## src/rtl/gcm_ctr_gen_pkg.sv

```systemverilog
// Shared GCM counter-generator types and constants.
package gcm_pkg;

  typedef enum logic [1:0] {
    ST_IDLE    = 2'd0,
    ST_READY   = 2'd1,
    ST_RUN     = 2'd2,
    ST_EXHAUST = 2'd3
  } gcm_state_e;

  localparam logic [31:0] GCM_J0_LSW             = 32'h0000_0001;
  localparam logic [31:0] GCM_CTR_FIRST_LSW      = 32'h0000_0002;
  localparam logic [31:0] GCM_MAX_BLOCKS_DEFAULT = 32'hFFFF_FFFE;

  // Only the low word counts; it wraps without touching the IV bits.
  function automatic logic [127:0] inc32(input logic [127:0] block);
    return {block[127:32], block[31:0] + 32'd1};
  endfunction

endpackage

```

## src/rtl/gcm_ctr_gen_if.sv

```systemverilog
// Control/data bundle between the counter generator and its GCM neighbours.
interface gcm_ctr_gen_if;
  logic [95:0]  iv_in;
  logic         iv_we;
  logic         start;
  logic         msg_done;
  logic         keystream_req;
  logic         ctr_valid;
  logic [127:0] ctr_block;
  logic         j0_req;
  logic         j0_valid;
  logic [127:0] j0_block;
  logic [31:0]  blk_count;
  logic         busy;
  logic         ctr_exhausted;

  modport master (
    output iv_in, iv_we, start, msg_done, keystream_req, j0_req,
    input  ctr_valid, ctr_block, j0_valid, j0_block, blk_count, busy, ctr_exhausted
  );

  modport slave (
    input  iv_in, iv_we, start, msg_done, keystream_req, j0_req,
    output ctr_valid, ctr_block, j0_valid, j0_block, blk_count, busy, ctr_exhausted
  );
endinterface

```

## src/rtl/gcm_ctr_gen.sv

```systemverilog
// GCM counter-block generator: issues inc32 counters from J0 and serves J0 to the tag stage.
module gcm_ctr_gen
  import gcm_pkg::*;
#(
  parameter logic [31:0] MAX_BLOCKS = GCM_MAX_BLOCKS_DEFAULT
) (
  input  logic           clk,
  input  logic           rst_n,
  gcm_ctr_gen_if.slave   bus
);

  gcm_state_e   state;
  logic [95:0]  iv_reg;
  logic [95:0]  msg_iv;
  logic [127:0] ctr_reg;

  assign bus.busy = (state == ST_RUN);

  always_ff @(posedge clk or negedge rst_n) begin
    if (!rst_n) begin
      state             <= ST_IDLE;
      iv_reg            <= '0;
      msg_iv            <= '0;
      ctr_reg           <= '0;
      bus.ctr_valid     <= 1'b0;
      bus.ctr_block     <= '0;
      bus.j0_valid      <= 1'b0;
      bus.j0_block      <= '0;
      bus.blk_count     <= '0;
      bus.ctr_exhausted <= 1'b0;
    end else begin
      bus.ctr_valid <= 1'b0;
      bus.j0_valid  <= 1'b0;

      // New IV is staged only; msg_iv picks it up at the next start.
      if (bus.iv_we) iv_reg <= bus.iv_in;

      // J0 path runs alongside the counter path and reads the latched message IV.
      if (bus.j0_req && state != ST_IDLE) begin
        bus.j0_valid <= 1'b1;
        bus.j0_block <= {msg_iv, GCM_J0_LSW};
      end

      case (state)
        ST_IDLE: begin
          if (bus.iv_we) state <= ST_READY;
        end
        ST_READY, ST_RUN, ST_EXHAUST: begin
          if (bus.start) begin
            msg_iv            <= iv_reg;
            ctr_reg           <= {iv_reg, GCM_CTR_FIRST_LSW};
            bus.blk_count     <= '0;
            bus.ctr_exhausted <= 1'b0;
            state             <= ST_RUN;
          end else if (bus.msg_done && state != ST_READY) begin
            state <= ST_READY;
          end else if (state == ST_RUN && bus.keystream_req && !bus.ctr_valid) begin
            // Gating on ctr_valid stops a still-high request from being served twice.
            if (bus.blk_count == MAX_BLOCKS) begin
              bus.ctr_exhausted <= 1'b1;
              state             <= ST_EXHAUST;
            end else begin
              bus.ctr_valid <= 1'b1;
              bus.ctr_block <= ctr_reg;
              ctr_reg       <= inc32(ctr_reg);
              bus.blk_count <= bus.blk_count + 32'd1;
            end
          end
        end
        default: state <= ST_IDLE;
      endcase
    end
  end

endmodule

```

## src/flat_wrapper.sv

```systemverilog
// flat-port wrapper written by rule: the top's interface ports become plain ports
module gcm_ctr_gen_flat import gcm_pkg::*;
#(
  parameter logic [31:0] MAX_BLOCKS = GCM_MAX_BLOCKS_DEFAULT
)
  (clk, rst_n, bus_iv_in, bus_iv_we, bus_start, bus_msg_done, bus_keystream_req, bus_j0_req, bus_ctr_valid, bus_ctr_block, bus_j0_valid, bus_j0_block, bus_blk_count, bus_busy, bus_ctr_exhausted);
  gcm_ctr_gen_if bus_i ();
  input  logic clk;
  input  logic rst_n;
  input wire logic [$bits(bus_i.iv_in)-1:0] bus_iv_in;
  input wire logic [$bits(bus_i.iv_we)-1:0] bus_iv_we;
  input wire logic [$bits(bus_i.start)-1:0] bus_start;
  input wire logic [$bits(bus_i.msg_done)-1:0] bus_msg_done;
  input wire logic [$bits(bus_i.keystream_req)-1:0] bus_keystream_req;
  input wire logic [$bits(bus_i.j0_req)-1:0] bus_j0_req;
  output wire logic [$bits(bus_i.ctr_valid)-1:0] bus_ctr_valid;
  output wire logic [$bits(bus_i.ctr_block)-1:0] bus_ctr_block;
  output wire logic [$bits(bus_i.j0_valid)-1:0] bus_j0_valid;
  output wire logic [$bits(bus_i.j0_block)-1:0] bus_j0_block;
  output wire logic [$bits(bus_i.blk_count)-1:0] bus_blk_count;
  output wire logic [$bits(bus_i.busy)-1:0] bus_busy;
  output wire logic [$bits(bus_i.ctr_exhausted)-1:0] bus_ctr_exhausted;
  assign bus_i.iv_in = bus_iv_in;
  assign bus_i.iv_we = bus_iv_we;
  assign bus_i.start = bus_start;
  assign bus_i.msg_done = bus_msg_done;
  assign bus_i.keystream_req = bus_keystream_req;
  assign bus_i.j0_req = bus_j0_req;
  assign bus_ctr_valid = bus_i.ctr_valid;
  assign bus_ctr_block = bus_i.ctr_block;
  assign bus_j0_valid = bus_i.j0_valid;
  assign bus_j0_block = bus_i.j0_block;
  assign bus_blk_count = bus_i.blk_count;
  assign bus_busy = bus_i.busy;
  assign bus_ctr_exhausted = bus_i.ctr_exhausted;
  gcm_ctr_gen #(.MAX_BLOCKS(MAX_BLOCKS)) u_core (.clk(clk), .rst_n(rst_n), .bus(bus_i));
endmodule
```

## config.mk

```make
export PLATFORM = ihp-sg13g2
export DESIGN_NAME = gcm_ctr_gen_flat
export DESIGN_NICKNAME = d
export VERILOG_FILES = /design/src/rtl/gcm_ctr_gen_pkg.sv /design/src/rtl/gcm_ctr_gen_if.sv /design/src/rtl/gcm_ctr_gen.sv /design/src/flat_wrapper.sv
export SDC_FILE = /design/constraint.sdc
export NUM_CORES = 1
export LEC_CHECK = 0
export BUFFER_PORTS_ARGS = -buffer_cell sg13g2_buf_2
export CAP_MARGIN = 20
export CORE_AREA = 30 30 314 317
export CTS_BUF_LIST = sg13g2_buf_4 sg13g2_buf_8
export DETAILED_ROUTE_END_ITERATION = 10
export DIE_AREA = 0 0 344 347
export HOLD_SLACK_MARGIN = 0.08
export PLACE_DENSITY = 0.8
export SLEW_MARGIN = 20
export SYNTH_ARGS = -nofsm -noshare
export SYNTH_HDL_FRONTEND = slang
export SYNTH_SLANG_ARGS = --single-unit
```

## constraint.sdc

```tcl
create_clock -name clk -period 3.3 [get_ports clk]
set_input_delay 0.165 -clock clk [delete_from_list [all_inputs] [get_ports clk]]
set_output_delay 0.165 -clock clk [all_outputs]
set_load 0.03 [all_outputs]
```

Yosys cells after proc, flatten, opt, wreduce, memory -nomap -nowiden
Index checks and enable logic that the tools add are counted.
{"block": "totals", "word_cells": 65, "regBits": 582}
{"block": "op_classes", "n_reduce_logical": 15, "n_eq_ne": 10, "muxes": 24, "bitwise": 3, "addsub": 2}
{"cell": "$mux 128", "n": 3}
{"cell": "$mux 32", "n": 5}
{"cell": "$add 32x1->32 const B", "n": 2}
{"cell": "$eq 32x32->1 const B", "n": 1}
{"cell": "$mux 1", "n": 10}
{"cell": "$mux 2", "n": 5}
{"cell": "$ne 4x2->1 const B", "n": 2}
{"cell": "$reduce_and 4->1", "n": 2}
{"cell": "$ne 2x2->1 const B", "n": 3}
{"cell": "$reduce_bool 2->1", "n": 3}
{"cell": "$reduce_and 5->1", "n": 1}
{"cell": "$eq 2x2->1 const B", "n": 2}
{"cell": "$logic_and 1x1->1", "n": 4}
{"cell": "$pmux 2 s2", "n": 1}
{"cell": "$not 1->1", "n": 3}
{"cell": "$reduce_and 3->1", "n": 1}
{"cell": "$reduce_or 3->1", "n": 1}
{"cell": "$eq 2x1->1 const B", "n": 1}
{"cell": "$logic_not 2->1", "n": 1}
{"cell": "$ne 2x1->1 const B", "n": 1}
{"cell": "$reduce_and 2->1", "n": 1}
{"cell": "$logic_not 1->1", "n": 1}

Depth between registers and ports, before layout
Gate-level depths: netlist (run 1).
{"block": "logic_depth", "depth_word": 7, "ltp_mapped": 11, "ltp_nobuf": 6}

Worst setup path before layout (run 1)
OpenSTA, ideal clock, no wires.
{"block": "synth_path", "path_kind": "register -> register", "start": "reg, netlist name u_core.bus.blk_count[16]", "end": "reg, netlist name u_core.bus.ctr_block[100]", "n_path_buf": 6, "stages_incl_launch_ff": 12, "t_arrival_ps": 1458, "setup_time_ps": 122, "t_required_ps": 3178, "slack_ps": 1720, "path_cell_list": "dfrbpq_1 buf_4 nand4_1 buf_4 nor4_2 nand3_1 buf_4 nand2_2 buf_8 buf_16 buf_16 mux2_1"}
{"block": "synth_between", "elab_chain_len": 3}
{"element": "$eq 32x32->1", "line": "gcm_ctr_gen.sv:59", "text": "if (bus.blk_count == MAX_BLOCKS) begin"}
{"element": "$not 1->1 (no source line)"}
{"element": "$reduce_and 5->1 (no source line)"}
Every way passes these cells.
A chain may end at the register's enable or synchronous reset.

Worst setup path after layout (run 1)
{"block": "layout_path", "start": "reg, netlist name u_core.bus.blk_count[2]", "end": "reg, netlist name u_core.bus.ctr_block[127]"}
{"block": "layout_between", "elab_chain_len": 3}
{"element": "$eq 32x32->1", "line": "gcm_ctr_gen.sv:59"}
{"element": "$not 1->1 (no source line)"}
{"element": "$reduce_and 5->1 (no source line)"}
Every way passes these cells.

==> reports/qor.csv, run 1 <==
stage;metric;value;unit
routing;metal4_length;2980;um
sta;worst_hold_slack;202;ps
sta;max-slew-margin-rel;0.749;
sta;rsz0062_at_grt;no;
global_route;grt_pass1_vias;16400;
sta;drv_slew;0;
status;violations;max-fanout violations;
sta;min_period;2440;ps
clock_network;cts_root_buf;buf_8;
setup_path;r2r_slack;860;ps
die;start_util;0.546;
sta;skew;13.5;ps
routing;dr.pass1.iters;4;
sta;post-route-period-util;0.740;
routing;metal3_length;38800;um
routing;vias;15300;
global_route;grt_max_degree;17;
setup_path;worstPathRequired;3540;ps
synth;ys_ff_latch;582;
setup_path;crit_fanout;8;
finish;layout.nets;2426;
die;taps;0;
finish;mostFrequentLayoutCell;dfrbpq_1;
finish;final_cell_mix;dfrbpq_1 (582), mux2_1 (539), buf_2 (368);
routing;drc;0;
finish;register_area;28500;um2
die;io_pins;395;
routing;metal2_length;47100;um
placement;hpwl;67800;um
finish;multiInputGateArea;13300;um2
finish;fillers;3463;
setup_path;rr_worst_depth;9;
placement;gp_congestion;0.565;
routing;routed_via_density;6.56;
routing;drtIter0Drc;810;
global_route;grt_pass1_wl;130000;um
synth;synth_top_area_share;0.649;
clock_network;clock_path_buffers;3;
setup_path;r2r_start;u_core.bus.blk_count[2];
clock_network;cts-buffers-inserted;90;
routing;postRouteAntennaNets;0;
setup_path;cp-start-kind;flop;
setup_path;endpoint;u_core.bus.ctr_block[127];
sta;finalHoldViolations;0;
routing;drt-total-wl;88800;um
finish;final_layout_size_suffix_gt1_frac;0.201;
setup_path;critPathCaptureType;flop;
die;die_x;344;um
synth;synth.avg_cell_area;25.9;um2
finish;design_area;51000;um2
clock_network;htreeDepth;4;
sta;fmax;409;MHz
setup_path;startpoint;u_core.bus.blk_count[2];
hold_path;min_path_type;primary input to flop;
hold_path;min_from;bus_j0_req;
routing;wl_per_cell;38.1;um
sta;totalNegativeSetupSlack;0;ps
run;max-cap-violations;0;
clock_network;clock_sinks;582;
global_route;antenna_found_initial;0;
synth;synth_area_leader_cell;dfrbpq_1;
global_route;grt.overflow.total;0;
status;status;finished with violations;
synth;yosysUniqueCellTypes;32;
setup_path;path_class;flop to flop;
finish;area_growth;16.1;%
synth;synth-seq-area-share;0.649;
synth;syn_inst;1699;
clock_network;cts_tree;built;
die;dieHeight;347;um
placement;placed_cell_area;47100;um2
clock_network;worstSkewPairLatency;350;ps
global_route;grt.total_usage;0.0941;
die;core_area;80400;um2
die;die_area;119000;um2
power_and_ir_drop;ir_worst_vdd;4.86;mV
synth;ys_warn_count;1;
power_and_ir_drop;p_per_area;407;nW/um2
finish;n_antenna_cell;0;
power_and_ir_drop;p_leak;2270;nW
setup_path;arrival;2680;ps
placement;port_buffers;363;
sta;setup_viol;0;
clock_network;clk_pin_slew;30;ps
sta;drv_fanout;1;
die;rows;75;
sta;worstMarginPinSlew;630;ps
synth;synth.cell_area;44000;um2
clock_network;cts_setup_buffers;0;
setup_path;worstReg2RegEnd;u_core.bus.ctr_block[127];
synth;synth_area_leaders;dfrbpq_1 (65%), mux2_1 (22%), buf_1 (1.9%), nand4_1 (1.4%), nand3_1 (1.2%);
## metrics by stage
step | utilization | worst slack, ps | total power [mW] | instances
CTS | 0.634 | 858 | 20.8 | 2329
finish | 0.635 | 856 | 20.8 | 2330
floorplan | - | 1720 | 15.1 | 1729
global placement | 0.586 | 975 | 16.8 | 2131
global route | 0.635 | 686 | 21.5 | 2330
detailed placement | 0.586 | 865 | 16.9 | 2131
## repair_timing
item | CTS | global route
resized for setup | 0 | 0
hold buffers | 99 | 1
endpoints found under the hold margin | 99 | 5
## worst min-delay path by stage
stage	end	slack (ps)	depth (start not counted)
6_report	u_core.bus.j0_block[123]	200	3
3_5_place_dp	u_core.bus.j0_block[0]	280	1
5_1_grt	u_core.bus.j0_block[123]	160	3
2_1_floorplan	u_core.bus.blk_count[0]	260	0
4_1_cts	u_core.iv_reg[33]	90	2
3_3_place_gp	u_core.bus.ctr_exhausted	270	2
## logic make-up after synthesis
kind of cell,count (synthesis),share of synthesized area
XOR/XNOR,3,0.000991
other,1,0.000165
buffers and inverters,215,0.0495
flip-flops,582,0.649
multiplexers,539,0.223
AND/OR/NAND/NOR,305,0.0665
AO/OA/AOI/OAI,54,0.0116
## power breakdown
part / internal (mW) / switching (mW)
logic: 1.79 / 2.17
clock network: 2.16 / 1.71
registers: 12.1 / 0.872
## synthesized netlist by cell type
cell	n
a22oi_1	2
nand3b_1	1
or2_1	4
nand4_1	58
buf_2	55
buf_1	113
or3_1	7
buf_8	13
or4_1	1
buf_16	8
a221oi_1	1
nand2_2	1
nor2b_1	3
nor2_1	56
buf_4	5
and4_1	12
nand2_1	18
dfrbpq_1	582
a21oi_1	11
inv_1	21
a21o_1	3
nand3_1	60
and3_1	5
nor4_2	2
nand2b_1	4
and2_1	34
mux2_1	539
nor3_1	17
nor4_1	22
tielo	1
xor2_1	3
o21ai_1	37
## metal layers
layer	GRT usage	share of wire
Metal2	0.231	0.53
Metal3	0.149	0.44
Metal4	0.00498	0.034
Metal5	0	0.000068
## area by class of cell
type | instances | area share
inverters | 21 | 0.00224
repair buffers | 696 | 0.130
clock inverters | 2 | 0.000213
clock buffers | 97 | 0.0448
tie cells | 31 | 0.00441
multi-input cells | 901 | 0.260
flip-flops and latches | 582 | 0.559
## critical path, cell delays in order, from the launching register on
cell and delay [ps]:
dfrbpq_1 260, nand4_1 350, nor4_2 250, nand3_1 340
nand2_2 290, buf_2 210, buf_1 160, buf_1 220
inv_1 100, mux2_1 140
Note: power is estimated with default switching activity, not from simulation.
==> run 2: changes to the inputs <==
Settings changed: ABC_AREA set to 1, CORE_AREA 30 30 314 317 to 30 30 306 309, DIE_AREA 0 0 344 347 to 0 0 336 339, PLACE_DENSITY 0.8 to 0.81.
Clock period 3.3 ns to 2.4 ns, I/O delays scaled along.
==> reports/qor.csv, run 2 <==
stage;metric;value;unit;change
global_route;grt.total_usage;0.103;;+0.00908
setup_path;critPathCaptureType;flop;;
synth;synth_area_leaders;dfrbpq_1 (69%), a21oi_1 (5.3%), o21ai_1 (5.1%), nor2_1 (5.0%), mux2_1 (4.5%);;
setup_path;r2r_slack;270;ps;-580 ps
sta;finalHoldViolations;0;;unchanged
sta;worst_hold_slack;214;ps;+11.4 ps
power_and_ir_drop;p_leak;2020;nW;-11%
routing;dr.pass1.iters;5;;+1
setup_path;rr_worst_depth;17;;+8
finish;mostFrequentLayoutCell;dfrbpq_1;;
setup_path;cp-start-kind;flop;;
synth;synth.cell_area;41500;um2;-5.6%
sta;totalNegativeSetupSlack;0;ps;unchanged
setup_path;cp_cell_sequence;nand2_1 -> nor2_1 -> nand3_1 -> nor2_2 -> inv_1 -> nor2_1 -> nand3_1 -> inv_1 -> nand2_1 -> nor2_1 -> inv_1 -> nor2b_1 -> nand4_1 -> nor3_1 -> nand3_1 -> o21ai_1 -> a21oi_1;;
sta;max-slew-margin-rel;0.850;;+0.102
finish;layout.cells.non_filler;2836;;+22%
status;status;finished with violations;;
synth;yosysUniqueCellTypes;27;;-16%
synth;ys_ff_latch;582;;unchanged
power_and_ir_drop;power;31.0;mW;+49%
synth;synth_top_area_share;0.687;;+0.0385
synth;synth.most_common_cell;dfrbpq_1;;
sta;drv_fanout;1;;unchanged
die;io_pins;395;;unchanged
global_route;grt_max_degree;17;;unchanged
die;taps;0;;unchanged
finish;area_growth;20.1;%;
die;die_area;114000;um2;-4.6%
finish;register_area;28500;um2;unchanged
clock_network;cts_setup_buffers;0;;unchanged
synth;syn_inst;2125;;+25%
sta;setup_viol;0;;unchanged
clock_network;clock_path_buffers;3;;unchanged
synth;synth-seq-area-share;0.687;;+0.0385
sta;drv_slew;0;;unchanged
clock_network;htreeDepth;4;;unchanged
setup_path;crit_fanout;4;;-4
finish;layout.nets;2933;;+21%
placement;port_buffers;363;;unchanged
setup_path;crit_path_max_incr_delay;210;ps;-140 ps
power_and_ir_drop;p_per_area;622;nW/um2;+53%
setup_path;endpoint;u_core.bus.blk_count[31];;
die;rows;73;;-2.7%
finish;final_cell_mix;dfrbpq_1 (582), buf_2 (378), nor2_1 (288);;
synth;synth_area_leader_cell;dfrbpq_1;;
clock_network;cts_resized;0;;unchanged
clock_network;cts_tree;built;;
die;dieHeight;339;um;-2.3%
clock_network;postCtsHoldBufs;98;;-1.0%
setup_path;startpoint;u_core.bus.blk_count[1];;
synth;synthTopCellsByCount;dfrbpq_1 (582), nor2_1 (288), inv_1 (278);;
routing;drtIter0Drc;1059;;+31%
routing;drt-total-wl;92300;um;+3.9%
finish;multiInputGateArea;10500;um2;-21%
sta;post-route-period-util;0.886;;+0.145
routing;metal3_length;38100;um;-1.6%
clock_network;clk_pin_slew;30;ps;about the same
placement;dp_cells;2640;;+24%
finish;fillers;3374;;-2.6%
sta;worstMarginPinSlew;375;ps;-256 ps
routing;vias;17300;;+13%
finish;design_area;49800;um2;-2.3%
clock_network;worstSkewPairLatency;360;ps;about the same
setup_path;worstPathRequired;2630;ps;-910 ps
finish;n_antenna_cell;0;;unchanged
sta;skew;14.8;ps;+1.32 ps
setup_path;r2r_start;u_core.bus.blk_count[1];;
die;core_area;76000;um2;-5.5%
routing;metal4_length;3250;um;+9.0%
clock_network;cts-buffers-inserted;90;;unchanged
die;start_util;0.546;;-0.000808
routing;routed_via_density;6.11;;-6.8%
placement;placed_cell_area;45900;um2;-2.5%
placement;hpwl;71000;um;+4.6%
setup_path;worstReg2RegEnd;u_core.bus.blk_count[31];;
global_route;grt_pass1_wl;137000;um;+5.4%
global_route;antenna_found_initial;0;;unchanged
sta;fmax;470;MHz;+15%
routing;postRouteAntennaNets;0;;unchanged
clock_network;clock_sinks;582;;unchanged
routing;metal2_length;50900;um;+8.2%
power_and_ir_drop;ir_worst_vdd;8.82;mV;+82%
sta;rsz0062_at_grt;no;;
run;max-cap-violations;0;;unchanged
sta;min_period;2130;ps;-317 ps
setup_path;path_class;flop to flop;;
die;die_x;336;um;-2.3%
finish;final_layout_size_suffix_gt1_frac;0.175;;-0.0264
status;violations;max-fanout violations;;
setup_path;arrival;2360;ps;-320 ps
routing;wl_per_cell;32.5;um;-15%
synth;synth.avg_cell_area;19.5;um2;-25%
global_route;grt_pass1_vias;18000;;+9.8%
routing;drc;0;;unchanged
synth;ys_warn_count;1;;unchanged
hold_path;min_path_type;primary input to flop;;
setup_path;crit_slowest_cell;dfrbpq_1;;
clock_network;cts_root_buf;buf_8;;
global_route;grt.overflow.total;0;;unchanged
synth;synth_ff_type;dfrbpq_1;;
placement;gp_congestion;0.563;;-0.23%
## run 2: changes by cell type in the layout (fill, tap and decap cells not counted), moves of 33 or more
cell | previous run | this run
mux2_1 | 539 | 102
inv_1 | 23 | 278
nor2_1 | 56 | 288
a21oi_1 | 11 | 241
o21ai_1 | 37 | 232
nand2_1 | 18 | 153
nand4_1 | 58 | 6
nand3_1 | 60 | 27
## run 2: layer usage
layer   up-vias  global-route usage  share of wire
Metal4        2             0.00384          0.035
Metal3      423               0.153           0.41
Metal2     8207               0.268           0.55
Metal5        -                   0              0
Metal1     8705                   -              -
## run 2: final cells by class
class                           count  area share
Sequential cell                   582       0.572
Timing Repair Buffer              719       0.137
Clock inverter                      1    0.000146
Multi-Input combinational cell   1127       0.210
Inverter                          279      0.0305
Tie cell                           31     0.00451
Clock buffer                       97      0.0459
## run 2: power by group
group / switching, mW / total [mW] / internal [mW]
Clock: 2.36 / 5.33 / 2.97
Sequential: 1.09 / 18.7 / 17.7
Combinational: 4.72 / 6.94 / 2.22
Total: 8.17 / 31.0 / 22.8
## run 2: cell families (layout without fill, tap and decap cells)
logic type	Yosys count	in the layout	share of synthesized area
buffers and inverters	415	1096	0.0606
and+or+nand+nor	545	545	0.102
other	1	31	0.000175
AOI/OAI and AO/OA	480	480	0.105
DFF	582	582	0.687
muxes	102	102	0.0446
## run 2: per-stage QoR
| stage | util | setup slack, ps |
|---|---|---|
| final | 0.656 | 274 |
| after global placement | 0.604 | 443 |
| after floorplan | - | 533 |
| after global routing | 0.656 | 74.3 |
| after CTS | 0.656 | 313 |
| after detailed placement | 0.604 | 334 |
## run 2: worst min-delay path by stage
stage          slack [ps]  cells after the start                  endpoint                from
5_1_grt               190                      5           u_core.state[1]        bus_msg_done
3_3_place_gp          280                      2        u_core.ctr_reg[28]  u_core.ctr_reg[28]
4_1_cts               170                      5           u_core.state[1]        bus_msg_done
2_1_floorplan         200                      1  u_core.bus.ctr_exhausted           bus_start
3_5_place_dp          280                      2  u_core.bus.j0_block[117]   u_core.msg_iv[85]
6_report              210                      5           u_core.state[1]        bus_msg_done
## run 2: worst max-delay path, delay by kind of cell (launching register included)
kind,cells,cell delay (ps)
AOI/OAI and AO/OA,2,150
DFF,1,210
and+or+nand+nor,12,1480
buffers and inverters,3,170
==> run 3: changes to the inputs <==
Settings changed: ABC_AREA 1 to 0, CORE_AREA 30 30 306 309 to 30 30 314 317, DIE_AREA 0 0 336 339 to 0 0 344 347, PLACE_DENSITY 0.81 to 0.8, SETUP_SLACK_MARGIN set to 0.2.
Clock period 2.4 ns to 2.47 ns, I/O delays scaled along.
==> reports/qor.csv, run 3 (synthesized netlist as in run 1, its figures left out) <==
stage;metric;value;unit;change
die;die_x;344;um;+2.4%
power_and_ir_drop;p_per_area;543;nW/um2;-13%
sta;drv_fanout;1;;unchanged
finish;n_antenna_cell;0;;unchanged
sta;setup_viol;0;;unchanged
clock_network;cts_resized;0;;unchanged
setup_path;r2r_slack;400;ps;+130 ps
die;core_area;80400;um2;+5.8%
sta;worstMarginPinSlew;564;ps;+189 ps
run;max-cap-violations;0;;unchanged
routing;drtIter0Drc;901;;-15%
sta;worst_hold_slack;139;ps;-74.5 ps
power_and_ir_drop;ir_worst_vdd;3.93;mV;-55%
finish;fillers;3428;;+1.6%
sta;drv_slew;0;;unchanged
sta;fmax;484;MHz;+3.0%
die;io_pins;395;;unchanged
setup_path;worstPathRequired;2690;ps;+60 ps
global_route;grt.total_usage;0.0948;;-0.00847
power_and_ir_drop;p_leak;2270;nW;+13%
die;dieHeight;347;um;+2.4%
setup_path;crit_fanout;8;;+4
die;taps;0;;unchanged
global_route;grt_pass1_wl;131000;um;-4.9%
finish;final_core_util;0.637;;-0.0187
finish;final_cell_mix;dfrbpq_1 (582), mux2_1 (539), buf_2 (377);;
die;start_util;0.546;;+0.000808
placement;placed_cell_area;47300;um2;+3.0%
routing;drt-total-wl;89900;um;-2.6%
finish;final_layout_size_suffix_gt1_frac;0.208;;+0.0327
sta;rsz0062_at_grt;no;;
die;rows;75;;+2.7%
hold_path;min_path_type;primary input to flop;;
setup_path;crit_slowest_cell;nand4_1;;
placement;dp_cells;2143;;-19%
finish;layout.cells.non_filler;2341;;-17%
global_route;grt_pass1_vias;16300;;-9.1%
setup_path;cp_common_cell;buf_1;;
clock_network;clock_sinks;582;;unchanged
setup_path;crit_path_max_incr_delay;340;ps;+130 ps
finish;area_growth;16.5;%;
clock_network;worstSkewPairLatency;350;ps;about the same
sta;max-slew-margin-rel;0.775;;-0.0756
finish;mostFrequentLayoutCell;dfrbpq_1;;
finish;register_area;28500;um2;unchanged
status;status;finished with violations;;
placement;port_buffers;363;;unchanged
routing;wl_per_cell;38.4;um;+18%
clock_network;cts-buffers-inserted;90;;unchanged
setup_path;path_class;flop to flop;;
clock_network;htreeDepth;4;;unchanged
setup_path;cp_cell_sequence;nand4_1 -> nor4_2 -> nand3_1 -> buf_1 -> buf_1 -> buf_1 -> buf_1 -> nand4_1 -> nand3_1;;
routing;drc;0;;unchanged
routing;postRouteAntennaNets;0;;unchanged
placement;gp_congestion;0.567;;+0.67%
sta;post-route-period-util;0.836;;-0.0499
finish;multiInputGateArea;13300;um2;+27%
sta;totalNegativeSetupSlack;0;ps;unchanged
sta;min_period;2070;ps;-61.2 ps
sta;worst_slack;405;ps;+131 ps
placement;hpwl;68400;um;-3.6%
sta;skew;12.8;ps;-2.04 ps
power_and_ir_drop;power;27.8;mW;-10%
sta;finalHoldViolations;0;;unchanged
global_route;grt_max_degree;17;;unchanged
status;violations;max-fanout violations;;
routing;vias;15500;;-11%
global_route;antenna_found_initial;0;;unchanged
finish;design_area;51200;um2;+2.8%
setup_path;arrival;2290;ps;-70 ps
die;die_area;119000;um2;+4.8%
routing;routed_via_density;6.62;;+8.3%
clock_network;clk_pin_slew;30;ps;about the same
placement;place_ws;501;ps;+167 ps
routing;dr.pass1.iters;4;;-1
setup_path;cp-start-kind;flop;;
setup_path;critPathCaptureType;flop;;
global_route;grt.overflow.total;0;;unchanged
clock_network;clock_path_buffers;3;;unchanged
clock_network;cts_root_buf;buf_8;;
clock_network;cts_tree;built;;
finish;layout.nets;2437;;-17%
[run 3: worst paths after layout]
check / start / end / cells past startpoint
max: u_core.bus.blk_count[2] / u_core.bus.blk_count[1] / 9
min: bus_j0_req / u_core.bus.j0_block[123] / 3
max reg2reg: u_core.bus.blk_count[2] / u_core.bus.blk_count[1] / 9
min reg2reg: u_core.bus.j0_block[0] / u_core.bus.j0_block[0] / 1
max in group asynchronous: rst_n / u_core.bus.blk_count[17] / 5
min in group asynchronous: rst_n / u_core.msg_iv[3] / 2
[run 3: layout make-up]
class / count / share of cell area
Multi-Input combinational cell: 901 / 0.259
Tie cell: 31 / 0.00439
Clock inverter: 2 / 0.000213
Inverter: 21 / 0.00223
Sequential cell: 582 / 0.557
Clock buffer: 97 / 0.0447
Timing Repair Buffer: 707 / 0.133
[run 3: worst max-delay path: cells and delay by family (launching register included)]
kind	cells	cell delay [ps]
flops	1	260
simple gates	5	960
buf+inv	4	710
[run 3: power breakdown]
group | switching (mW) | total [mW] | internal, mW
clock | 2.31 | 5.20 | 2.89
combinational | 2.94 | 5.36 | 2.41
sequential | 1.15 | 17.3 | 16.1
total | 6.40 | 27.8 | 21.4
[run 3: per-layer routing]
layer,global-route usage,vias to the layer above,wire (um)
Metal5,0,-,18
Metal4,0.00347,5,2890
Metal3,0.147,394,38900
Metal2,0.238,7403,48100
Metal1,-,7693,-
[run 3: repair_timing]
action | in CTS | in global routing
setup buffers | 0 | 0
hold buffers | 99 | 0
endpoints found under the hold margin | 99 | 0
